[src/rtl/bus_read_serializer_pkg.sv]
// rtl/bus_read_serializer_pkg.sv - shared state encoding and parameter limits for the read serializer
package bus_read_serializer_pkg;

   typedef enum logic [2:0] {
      ST_IDLE,
      ST_PREAMBLE,
      ST_SYNC,
      ST_DATA,
      ST_DONE
   } state_t;

   localparam int WORD_BITS          = 16;
   localparam int BIT_CLOCKS_MIN     = 8;
   localparam int BIT_CLOCKS_MAX     = 255;
   localparam int PREAMBLE_BITS_MIN  = 1;
   localparam int PREAMBLE_BITS_MAX  = 255;
   localparam int WORDS_PER_SEC_MIN  = 1;
   localparam int WORDS_PER_SEC_MAX  = 1023;

   function automatic bit params_legal(input int bit_clocks, input int pulse_clocks,
                                       input int preamble_bits, input int words);
      return (bit_clocks >= BIT_CLOCKS_MIN) && (bit_clocks <= BIT_CLOCKS_MAX) &&
             (pulse_clocks >= 1) && (pulse_clocks < bit_clocks) &&
             (preamble_bits >= PREAMBLE_BITS_MIN) && (preamble_bits <= PREAMBLE_BITS_MAX) &&
             (words >= WORDS_PER_SEC_MIN) && (words <= WORDS_PER_SEC_MAX);
   endfunction

endpackage

[src/rtl/bus_read_serializer_bit_cell_timer.sv]
// rtl/bus_read_serializer_bit_cell_timer.sv - bit-cell timer with end-of-cell strobe and registered clock pulse
module bus_read_serializer_bit_cell_timer #(
   parameter int BIT_CLOCKS   = 28,
   parameter int PULSE_CLOCKS = 4
) (
   input  logic clock,
   input  logic reset,
   input  logic restart,
   input  logic run,
   output logic cell_end,
   output logic cell_pulse
);

   logic [7:0] timer;
   logic [7:0] timer_next;

   assign cell_end = (timer == 8'(BIT_CLOCKS - 1));

   always_comb begin
      timer_next = cell_end ? 8'd0 : timer + 8'd1;
   end

   // restart opens a fresh cell immediately, so the pulse is already high in its first clock
   always_ff @(posedge clock) begin
      if (reset) begin
         timer      <= '0;
         cell_pulse <= 1'b0;
      end else if (restart) begin
         timer      <= '0;
         cell_pulse <= 1'b1;
      end else if (!run) begin
         timer      <= '0;
         cell_pulse <= 1'b0;
      end else begin
         timer      <= timer_next;
         cell_pulse <= (timer_next < 8'(PULSE_CLOCKS));
      end
   end

endmodule

[src/rtl/bus_read_serializer.sv]
// rtl/bus_read_serializer.sv - fetches sector words from SDRAM and serializes them into a bit-cell read stream
module bus_read_serializer
   import bus_read_serializer_pkg::*;
#(
   parameter int BIT_CLOCKS       = 28,
   parameter int PULSE_CLOCKS     = 4,
   parameter int PREAMBLE_BITS    = 32,
   parameter int WORDS_PER_SECTOR = 321
) (
   input  logic        clock,
   input  logic        reset,
   input  logic        read_gate,
   input  logic        sector_start,
   input  logic [15:0] dram_readdata,
   input  logic        dram_readack,
   output logic        load_address_busread,
   output logic        dram_read_enbl_busread,
   output logic        read_clock_pulse,
   output logic        read_data_bit,
   output logic        sector_active,
   output logic        underrun_error,
   output logic [9:0]  words_sent
);

   localparam logic [7:0] PREAMBLE_LAST = 8'(PREAMBLE_BITS - 1);
   localparam logic [7:0] WORD_LAST     = 8'(WORD_BITS - 1);
   localparam logic [9:0] WORDS_TOTAL   = 10'(WORDS_PER_SECTOR);

   generate
      if (!params_legal(BIT_CLOCKS, PULSE_CLOCKS, PREAMBLE_BITS, WORDS_PER_SECTOR)) begin : g_bad_params
         $error("bus_read_serializer: parameter out of range");
      end
   endgenerate

   state_t      state, state_next;
   logic [7:0]  cell_count, cell_count_next;
   logic [15:0] shift_reg, shift_next;
   logic [15:0] buf_data, buf_data_next;
   logic        buf_valid, buf_valid_next;
   logic        req_pending, req_pending_next;
   logic [9:0]  fetch_count, fetch_count_next;
   logic [9:0]  words_sent_next;
   logic        load_next, enbl_next, bit_next, active_next, underrun_next;
   logic        start_word, accept, running, cell_end;

   assign accept  = sector_start && read_gate;
   assign running = (state_next == ST_PREAMBLE) || (state_next == ST_SYNC) || (state_next == ST_DATA);

   bus_read_serializer_bit_cell_timer #(
      .BIT_CLOCKS   (BIT_CLOCKS),
      .PULSE_CLOCKS (PULSE_CLOCKS)
   ) u_timer (
      .clock      (clock),
      .reset      (reset),
      .restart    (accept),
      .run        (running),
      .cell_end   (cell_end),
      .cell_pulse (read_clock_pulse)
   );

   always_comb begin
      state_next       = state;
      cell_count_next  = cell_count;
      shift_next       = shift_reg;
      buf_data_next    = buf_data;
      buf_valid_next   = buf_valid;
      req_pending_next = req_pending;
      fetch_count_next = fetch_count;
      words_sent_next  = words_sent;
      load_next        = 1'b0;
      enbl_next        = 1'b0;
      bit_next         = read_data_bit;
      active_next      = sector_active;
      underrun_next    = underrun_error;
      start_word       = 1'b0;

      // a new accept also aborts whatever sector is in flight
      if (accept) begin
         state_next       = ST_PREAMBLE;
         cell_count_next  = '0;
         shift_next       = '0;
         buf_valid_next   = 1'b0;
         req_pending_next = 1'b1;
         fetch_count_next = 10'd1;
         words_sent_next  = '0;
         load_next        = 1'b1;
         bit_next         = 1'b0;
         active_next      = 1'b1;
         underrun_next    = 1'b0;
      end else if (state != ST_IDLE && !read_gate) begin
         state_next       = ST_IDLE;
         cell_count_next  = '0;
         shift_next       = '0;
         buf_valid_next   = 1'b0;
         req_pending_next = 1'b0;
         fetch_count_next = '0;
         words_sent_next  = '0;
         bit_next         = 1'b0;
         active_next      = 1'b0;
         underrun_next    = 1'b0;
      end else begin
         case (state)
            ST_PREAMBLE, ST_SYNC, ST_DATA: begin
               if (dram_readack && req_pending) begin
                  buf_data_next    = dram_readdata;
                  buf_valid_next   = 1'b1;
                  req_pending_next = 1'b0;
               end else if (!buf_valid && !req_pending && fetch_count != WORDS_TOTAL) begin
                  enbl_next        = 1'b1;
                  req_pending_next = 1'b1;
                  fetch_count_next = fetch_count + 10'd1;
               end

               if (cell_end) begin
                  if (state == ST_PREAMBLE) begin
                     if (cell_count == PREAMBLE_LAST) begin
                        state_next      = ST_SYNC;
                        cell_count_next = '0;
                        bit_next        = 1'b1;
                     end else begin
                        cell_count_next = cell_count + 8'd1;
                     end
                  end else if (state == ST_SYNC) begin
                     state_next = ST_DATA;
                     start_word = 1'b1;
                  end else if (cell_count == WORD_LAST) begin
                     words_sent_next = words_sent + 10'd1;
                     if (words_sent_next == WORDS_TOTAL) begin
                        state_next  = ST_DONE;
                        shift_next  = '0;
                        bit_next    = 1'b0;
                        active_next = 1'b0;
                     end else begin
                        start_word = 1'b1;
                     end
                  end else begin
                     cell_count_next = cell_count + 8'd1;
                     shift_next      = {shift_reg[14:0], 1'b0};
                     bit_next        = shift_reg[14];
                  end
               end

               // an empty buffer at a word start sends a zero word; the late ack fills the next slot
               if (start_word) begin
                  cell_count_next = '0;
                  if (buf_valid) begin
                     shift_next     = buf_data;
                     bit_next       = buf_data[15];
                     buf_valid_next = 1'b0;
                  end else begin
                     shift_next    = '0;
                     bit_next      = 1'b0;
                     underrun_next = 1'b1;
                  end
               end
            end
            ST_DONE: state_next = ST_IDLE;
            default: ;
         endcase
      end
   end

   always_ff @(posedge clock) begin
      if (reset) begin
         state                  <= ST_IDLE;
         cell_count             <= '0;
         shift_reg              <= '0;
         buf_data               <= '0;
         buf_valid              <= 1'b0;
         req_pending            <= 1'b0;
         fetch_count            <= '0;
         words_sent             <= '0;
         load_address_busread   <= 1'b0;
         dram_read_enbl_busread <= 1'b0;
         read_data_bit          <= 1'b0;
         sector_active          <= 1'b0;
         underrun_error         <= 1'b0;
      end else begin
         state                  <= state_next;
         cell_count             <= cell_count_next;
         shift_reg              <= shift_next;
         buf_data               <= buf_data_next;
         buf_valid              <= buf_valid_next;
         req_pending            <= req_pending_next;
         fetch_count            <= fetch_count_next;
         words_sent             <= words_sent_next;
         load_address_busread   <= load_next;
         dram_read_enbl_busread <= enbl_next;
         read_data_bit          <= bit_next;
         sector_active          <= active_next;
         underrun_error         <= underrun_next;
      end
   end

endmodule

[config.mk]
export PLATFORM = asap7
export DESIGN_NAME = bus_read_serializer
export DESIGN_NICKNAME = d
export VERILOG_FILES = /design/src/rtl/bus_read_serializer_pkg.sv /design/src/rtl/bus_read_serializer_bit_cell_timer.sv /design/src/rtl/bus_read_serializer.sv
export SDC_FILE = /design/constraint.sdc
export NUM_CORES = 1
export LEC_CHECK = 0
export BUFFER_PORTS_ARGS = -buffer_cell BUFx2_ASAP7_75t_R
export CAP_MARGIN = 20
export CORE_ASPECT_RATIO = 1.1
export CORE_MARGIN = 1
export CORE_UTILIZATION = 35
export CORNER = WC
export DETAILED_ROUTE_END_ITERATION = 10
export SLEW_MARGIN = 30
export SYNTH_ARGS = -nofsm -noshare
export SYNTH_HDL_FRONTEND = slang
export SYNTH_SLANG_ARGS = --single-unit
[constraint.sdc]
# times in ps, capacitances in fF
create_clock -name clock -period 1402 [get_ports clock]
set_clock_uncertainty 15 [all_clocks]
set_input_delay 70.1 -clock clock [delete_from_list [all_inputs] [get_ports clock]]
set_output_delay 70.1 -clock clock [all_outputs]
set_load 0.5 [all_outputs]
==> results of run 1 <==
==> per-stage QoR <==
stage	hold WS [ps]	worst slack [ps]	cells	util	instance area, sq um
2_1_floorplan	49.98	864.4	440	-	56.92
3_3_place_gp	69.49	745.6	533	0.3696	59.15
3_5_place_dp	70.29	738.9	533	0.3696	59.15
4_1_cts	2.387	737.0	550	0.3814	61.03
5_1_grt	0.02302	720.6	566	0.3899	62.40
6_report	8.789	737.4	566	0.3899	62.40
==> per-layer routing <==
layer | vias to the layer above | wire length, um | GRT usage
M3 | 145 | 470 | 0.1088
M7 | - | 0 | 0
M6 | 0 | 0 | 0
M5 | 0 | 29 | 0.01992
M2 | 1953 | 396 | 0.1242
M4 | 31 | 67 | 0.02078
M1 | 1537 | - | -
==> how the worst max path moves through the flow <==
stage / end / slack [ps] / from
after floorplan: cell_count[3] / 864 / words_sent[2]
after global placement: words_sent[9] / 746 / u_timer.timer[3]
after detailed placement: words_sent[9] / 739 / u_timer.timer[3]
after CTS: words_sent[9] / 737 / u_timer.timer[3]
after global routing: words_sent[9] / 721 / u_timer.timer[3]
final: words_sent[9] / 737 / u_timer.timer[3]
==> worst max-delay path, stage by stage, from the launching register on <==
cell,delay (ps)
DFFHQNx1,116
OR3x1,57
OR4x1,74
OR3x1,50
BUFx2,74
OR3x1,107
OR5x1,96
XNOR2x1,22
AND2x2,31
==> cell usage in the layout (no fill, tap or decap), types with 5 or more instances in the layout <==
cell type	Yosys	final
INVx1	42	42
BUFx2	38	55
OR2x2	7	7
OA211x2	25	25
AND3x1	32	32
NAND2x1	39	39
AND4x1	8	8
OAI22x1	5	5
OR3x1	18	18
AND2x2	19	19
NOR2x1	17	17
OR4x1	7	7
XOR2x2	6	6
OAI21x1	14	14
AOI211x1	11	11
DFFHQNx1	78	78
BUFx4	0	9
AO21x1	15	15
OA21x2	30	30
==> report_power, final <==
group | total (mW) | internal (mW) | switching, mW
logic | 0.00818 | 0.00364 | 0.00395
registers | 0.0540 | 0.0529 | 0.000864
clock network | 0.0349 | 0.0163 | 0.0186
==> cells by family (layout without fill, tap and decap cells) <==
kind of cell | after synthesis | count (layout) | synth area share
flip-flops | 78 | 78 | 0.3996
XOR/XNOR | 11 | 11 | 0.03151
AND/OR/NAND/NOR | 159 | 159 | 0.2595
AO/OA/AOI/OAI | 106 | 106 | 0.2162
buffers and inverters | 86 | 114 | 0.09324
==> layout make-up <==
cell class	instances	area, sq um
flip-flops and latches	78	22.74
fillers	783	97.63
clock buffers	13	1.516
multi-input cells	276	28.87
repair buffers	56	4.287
well taps	98	2.858
clock inverters	3	0.2916
inverters	42	1.837
==> what timing repair did <==
action | in CTS | in global routing
resized for setup | 0 | 0
hold endpoints to repair | 1 | 14
hold buffers | 1 | 14
==> flow_summary.yaml, run 1 <==
place:
  post-dp-hpwl_um: 669.8
  place_congestion: 0.5343
  io_buffers: 36
global_routing:
  grt_max_degree: 33
  grt_use_total: 0.05594
  grt_pass1_vias: 3468
  grt_pass1_wl_um: 1549
  grt.overflow.total: 0
setup_path:
  r2r-end: "words_sent[9]"
  r2r_cells: 8
  setup.worst_path.class: "register to register"
  r2r_start: "u_timer.timer[3]"
  worstPathArrival_ps: 724
  critPathCaptureType: "register"
  start_kind: "register"
  required_ps: 1461
  crit_fanout: 20
  reg2reg_slack_ps: 737
final_layout:
  antennaDiodeCount: 0
  largest_reg_flops: 16
  layout-drive-gt1-share: 0.3504
  syn_to_final_growth_pct: 9.632
  fin_nets: 484
route:
  first_pass_iters: 2
  dr_total_vias: 3666
  drt-initial-drc-count: 47
  drc: 0
  finalWirelength_um: 964
  routedWlPerCell_um: 1.703
  drt-vias-per-instance: 6.477
  ant_nets: 0
floorplan:
  die_x_um: 14.16
  rows: 49
  die_h_um: 15.38
  dieArea_sq_um: 217.7
  ios: 37
  initial_core_util: 0.3557
  coreArea_sq_um: 160.0
worst_hold_path:
  hold-path-cell-count: 2
  hold_path_class: "input pin to register"
  whs_endpoint: "buf_data[15]"
  worstHoldStart: "dram_readdata[15]"
yosys:
  synth_flop_cell: "DFFHQNx1"
  ys_top_cells_by_area: "DFFHQNx1 40%, NAND2x1 6.0%, OA21x2 5.4%, OA211x2 5.1%, AND3x1 4.9%"
  ys_top_cells_by_count: "78 x DFFHQNx1, 42 x INVx1, 39 x NAND2x1, 38 x BUFx2, 32 x AND3x1"
  ys_types: 31
  avgSynthCellArea_sq_um: 0.1294
  async_flop_share: 0
  synth.most_common_cell: "DFFHQNx1"
  synth_largest_area_cell: "DFFHQNx1"
  ys_seq_area_frac: 0.3996
  ys_ff_latch: 78
  syn-instance-count: 440
  ys_warn_count: 1
  syn-cell-area_sq_um: 56.92
  synthDominantCellAreaShare: 0.3996
  syn_nets: 461
timing:
  setup_violations: 0
  final_max_slew_viol_count: 0
  fin_crit_ps: 664.6
  hold_violations: 0
  worstMarginPinSlew_ps: 206.6
  fin_crit_sh: 0.4740
  rsz0062_at_grt: "false"
  finalSetupTns_ps: 0
  max_freq_ghz: 1.505
  relSlewSlack: 0.3543
cts:
  cts_htree_levels: 3
  cts_buffer_depth: 2
  clk_pin_slew_ps: 38
  clock_latency_ps: 94
  clock_sinks: 78
  cts_root_buf: "BUFx4"
  tritoncts: "done"
  cts_setup_buffers: 0
  cts_buffers: 9
power_and_ir_drop:
  peakVddDrop_uv: 377.4
  power_leakage_nw: 817.7
  total_power_uw: 97.04
  p_per_area_nw_per_um2: 1555
run_status:
  status: "completed"
run:
  cap_violations: 0
Note: power is estimated with default switching activity, not from simulation.
==> inputs of run 2 (changes only) <==
==> constraint.sdc (replaced) <==
# times in ps, capacitances in fF
create_clock -name clock -period 640 [get_ports clock]
set_clock_uncertainty 15 [all_clocks]
set_input_delay 32 -clock clock [delete_from_list [all_inputs] [get_ports clock]]
set_output_delay 32 -clock clock [all_outputs]
set_load 0.5 [all_outputs]
==> run 2 against run 1 <==
Combinational power rose by 130%. Via count rose by 4.1%. First-iteration DRC count rose by 120%. Power rose by 120%. Setup slack got worse by 670 ps. Sequential power rose by 120%. Clock power rose by 110%. Core utilization rose by 1.1 points. Highest routed layer unchanged. Routed wire length rose by 3.1%. Global-route usage rose by 0.35 points. Fmax rose by 16%.
==> flow_summary.yaml, run 2 (synthesized netlist as in run 1, its figures left out) <==
run_status:
  status: "completed"
cts:
  clock_sinks: 78
  cts_root_buf: "BUFx4"
  cts_buffer_depth: 2
  clk_pin_slew_ps: 39
  cts_htree_levels: 3
  tritoncts: "done"
  clock_latency_ps: 95
  cts_buffers: 9
setup_path:
  critPathCaptureType: "register"
  required_ps: 700
  crit_fanout: 12
  worstPathArrival_ps: 634
  start_kind: "register"
  setup.worst_path.class: "register to register"
timing:
  max_freq_ghz: 1.741
  hold_violations: 0
  setup_violations: 0
  rsz0062_at_grt: "false"
  fin_crit_sh: 0.8975
  final_max_slew_viol_count: 0
  worstMarginPinSlew_ps: 169.9
  fin_crit_ps: 574.4
  finalSetupTns_ps: 0
  relSlewSlack: 0.4692
final_layout:
  layout_common_cells: "81 x BUFx2, 78 x DFFHQNx1, 42 x INVx1, 39 x NAND2x1, 32 x AND3x1"
  n_fill_cell: 813
  final_common_cell: "BUFx2"
  largest_reg_flops: 16
  layout-drive-gt1-share: 0.3846
  antennaDiodeCount: 0
  fin_util: 0.4013
  syn_to_final_growth_pct: 12.83
  fin_nets: 510
floorplan:
  coreArea_sq_um: 160.0
  initial_core_util: 0.3557
  ios: 37
  rows: 49
  die_h_um: 15.38
  dieArea_sq_um: 217.7
  die_x_um: 14.16
power_and_ir_drop:
  total_power_uw: 210.1
  clkPwrFrac: 0.349
  p_per_area_nw_per_um2: 3271
  combPwrFrac: 0.091
  netSwitchingFraction: 0.2538
  p_switching_uw: 53.31
  power_leakage_nw: 838.8
  peakVddDrop_uv: 883.8
  p_int_uw: 155.9
  p_seq_frac: 0.559
global_routing:
  grt_use_total: 0.05941
  grt_pass1_wl_um: 1659
  grt_max_degree: 33
  grt_pass1_vias: 3689
  grt.overflow.total: 0
route:
  finalWirelength_um: 994
  dr_total_vias: 3817
  ant_nets: 0
  drc: 0
  first_pass_iters: 3
  drt-vias-per-instance: 6.448
  drt-initial-drc-count: 104
  routedWlPerCell_um: 1.679
place:
  post-dp-hpwl_um: 685.4
  place_congestion: 0.5379
  io_buffers: 36
run:
  cap_violations: 0
worst_hold_path:
  hold_path_class: "input pin to register"
-- run 2: cell types whose count changed in the layout (fill, tap and decap cells not counted) --
cell,before,now
BUFx3,0,1
BUFx6f,1,0
CKINVDCx5p33,0,1
BUFx10,3,1
BUFx2,55,81
INVx3,1,2
-- run 2: path summary, 6_finish.rpt --
check	depth (start not counted)	end	start	slack, ps
max	6	words_sent[9]	cell_count[0]	66
min	5	req_pending	reset	10
max reg2reg	6	words_sent[9]	cell_count[0]	66
min reg2reg	1	shift_reg[1]	shift_reg[1]	70
-- run 2: per-layer routing --
| layer | GRT usage | vias to the layer above | part of all wire | wire length [um] |
|---|---|---|---|---|
| M7 | 0 | - | 0 | 0 |
| M6 | 0 | 0 | 0 | 0 |
| M5 | 0.02050 | 0 | 0.025 | 25 |
| M4 | 0.02226 | 28 | 0.060 | 60 |
| M3 | 0.1154 | 117 | 0.49 | 490 |
| M2 | 0.1323 | 2083 | 0.42 | 417 |
| M1 | - | 1589 | - | - |
-- run 2: timing repair --
item | 4_1_cts | 5_1_grt
hold endpoints to repair | 22 | 0
hold buffers | 37 | 0
resized for setup | 0 | 0
setup buffers | 0 | 0
-- run 2: through the flow --
| step | cells | cell area [sq um] | hold WS [ps] | setup slack [ps] |
|---|---|---|---|---|
| after global routing | 592 | 64.22 | 6.656 | 48.98 |
| final | 592 | 64.22 | 10.05 | 65.62 |
| after global placement | 539 | 59.60 | 52.59 | 75.70 |
| after detailed placement | 539 | 59.60 | 50.41 | 68.57 |
| after floorplan | 440 | 56.92 | 11.88 | 102.4 |
| after CTS | 592 | 64.22 | 5.585 | 64.34 |
-- run 2: layout make-up --
| cell class | count | area, sq um | share of cell area |
|---|---|---|---|
| repair buffers | 82 | 5.992 | 0.09330 |
| inverters | 42 | 1.837 | 0.02860 |
| clock inverters | 5 | 0.6853 | 0.01067 |
| well taps | 98 | 2.858 | 0.04449 |
| clock buffers | 11 | 1.239 | 0.01930 |
| flip-flops and latches | 78 | 22.74 | 0.3541 |
| multi-input cells | 276 | 28.87 | 0.4495 |
-- run 2: power by group through the flow --
stage | logic, mW | clock network (mW) | registers (mW)
floorplan | 0.0139 | 0 | 0.122
global placement | 0.0163 | 0 | 0.122
detailed placement | 0.0163 | 0 | 0.122
CTS | 0.0192 | 0.0752 | 0.117
global route | 0.0203 | 0.0784 | 0.117
finish | 0.0192 | 0.0734 | 0.117
-- run 2: critical path, stage by stage (launching register included) --
cell and delay, ps:
DFFHQNx1 117, OR4x1 75, OR5x1 95, OR3x1 97, OR5x1 98, XNOR2x1 23
AND2x2 32
==> inputs of run 3 (changes only) <==
--- a/config.mk
+++ b/config.mk
@@ -9,9 +9,10 @@
 export CAP_MARGIN = 20
 export CORE_ASPECT_RATIO = 1.1
 export CORE_MARGIN = 1
-export CORE_UTILIZATION = 35
+export CORE_UTILIZATION = 45
 export CORNER = WC
 export DETAILED_ROUTE_END_ITERATION = 10
+export GPL_TIMING_DRIVEN = 1
 export SLEW_MARGIN = 30
 export SYNTH_ARGS = -nofsm -noshare
 export SYNTH_HDL_FRONTEND = slang
==> run 3 against run 2 <==
Non-clock buffer count grew 3. Largest cell class unchanged. Critical path type unchanged. Setup slack lost 8.6 ps. Cell count shrank 1.5%. Fmax shrank 1.5%. Critical path depth grew 1. Flip-flop and latch count is the same. Largest power group unchanged. Core utilization grew 12 points. Register-to-register slack lost 9 ps. Combinational power is essentially flat.
==> flow_summary.yaml, run 3 (synthesized netlist as in run 1, its figures left out) <==
timing:
  fin_crit_ps: 582.9
  rsz0062_at_grt: "false"
  worstMarginPinSlew_ps: 174.7
  worst_slack_ps: 57.06
  relSlewSlack: 0.4541
  setup_violations: 0
  max_freq_ghz: 1.715
  fin_crit_sh: 0.9108
  final_max_slew_viol_count: 0
  hold_violations: 0
  finalSetupTns_ps: 0
global_routing:
  grt_use_total: 0.06969
  grt_pass1_wl_um: 1625
  grt.overflow.total: 0
  grt_max_degree: 33
  busiest_layer: "M2"
  grtUsagem2: 0.1635
  grtUsagem3: 0.1345
  grt_pass1_vias: 3654
  grt_use_m4: 0.01695
final_layout:
  layout-drive-gt1-share: 0.3883
  antennaDiodeCount: 0
  largest_reg_flops: 16
  syn_to_final_growth_pct: 13.63
  fin_cells: 583
  final_common_cell: "BUFx2"
  fin_nets: 513
  layout_common_cells: "84 x BUFx2, 78 x DFFHQNx1, 42 x INVx1, 39 x NAND2x1, 32 x AND3x1"
setup_path:
  max_stage_delay_ps: 108
  crit_cells: 7
  required_ps: 698
  setup.worst_path.class: "register to register"
  worstPathArrival_ps: 641
  crit_chain: "OR5x1, AND3x1, OA21x2, OAI21x1, AO21x1, AO21x1, AND3x1"
  critPathCaptureType: "register"
  start_kind: "register"
  crit_fanout: 9
  critical-path-top-delay-family: "compound AO/OA/AOI/OAI gates"
  r2r_cells: 7
  cp_num_buf_inv: 0
  cp_slowest_cell: "OR5x1"
  reg2reg_slack_ps: 57
route:
  first_pass_iters: 4
  ant_nets: 0
  drt-initial-drc-count: 111
  dr_total_vias: 3813
  finalWirelength_um: 958
  routedWlPerCell_um: 1.643
  drt-vias-per-instance: 6.540
  drc: 0
cts:
  cts_htree_levels: 3
  clk_pin_slew_ps: 39
  clock_sinks: 78
  cts_setup_buffers: 0
  cts_root_buf: "BUFx4"
  tritoncts: "done"
  cts_buffers: 9
  cts_buffer_depth: 2
  post_cts_resized: 0
  hold_buffers: 37
  clock_latency_ps: 94
floorplan:
  dieArea_sq_um: 175.5
  die_h_um: 13.80
  die_x_um: 12.72
  coreArea_sq_um: 124.1
  initial_core_util: 0.4585
  rows: 43
  ios: 37
power_and_ir_drop:
  clkPwrFrac: 0.421
  combPwrFrac: 0.081
  p_switching_uw: 53.19
  power_leakage_nw: 863.0
  peakVddDrop_uv: 2057
  p_seq_frac: 0.498
  netSwitchingFraction: 0.2253
  p_per_area_nw_per_um2: 3649
  p_int_uw: 182.0
place:
  io_buffers: 36
  dp_slack_ps: 60.42
  post-dp-hpwl_um: 675.5
  dp.cells: 530
  place_congestion: 0.5636
run:
  cap_violations: 0
run_status:
  status: "completed"
worst_hold_path:
  hold_path_class: "input pin to register"
  hold-path-cell-count: 4
-- run 3: layer usage --
| layer | up-vias | wire (um) |
|---|---|---|
| M1 | 1595 | - |
| M2 | 2063 | 408 |
| M3 | 126 | 471 |
| M4 | 29 | 48 |
| M5 | 0 | 29 |
| M6 | 0 | 0 |
| M7 | - | 0 |
-- run 3: area by class of cell --
class,instances,area (sq um)
fill,692,59.46
sequential,78,22.74
tap,86,2.508
multi-input combinational,276,28.87
clock buffer,13,2.202
inverter,42,1.837
clock inverter,3,0.3062
timing repair buffer,85,6.211
-- run 3: metrics by stage --
step	hold slack, ps	utilization	power [mW]	area, sq um
3_5_place_dp	52.72	0.4791	0.1387	59.47
6_report	10.44	0.5210	0.2360	64.68
3_3_place_gp	54.11	0.4791	0.1386	59.47
2_1_floorplan	11.88	-	0.1360	56.92
5_1_grt	8.119	0.5210	0.2419	64.68
4_1_cts	8.456	0.5210	0.2373	64.68
-- run 3: power groups by stage --
stage | clock (mW) | combinational, mW | sequential [mW]
6_report | 0.0993 | 0.0192 | 0.117
5_1_grt | 0.104 | 0.0203 | 0.118
4_1_cts | 0.101 | 0.0192 | 0.117
3_5_place_dp | 0 | 0.0163 | 0.122
3_3_place_gp | 0 | 0.0163 | 0.122
2_1_floorplan | 0 | 0.0139 | 0.122
-- run 3: final timing paths --
kind / start / to
setup / recovery: words_sent[3] / cell_count[2]
setup reg to reg: words_sent[3] / cell_count[2]
hold reg to reg: shift_reg[1] / shift_reg[1]
hold / removal: reset / state[0]
-- run 3: worst reg2reg max path, stage delays in order (launching register included) --
cell and delay (ps):
DFFHQNx1 105, OR5x1 108, AND3x1 41, OA21x2 51, OAI21x1 67, AO21x1 92, AO21x1 47, AND3x1 36
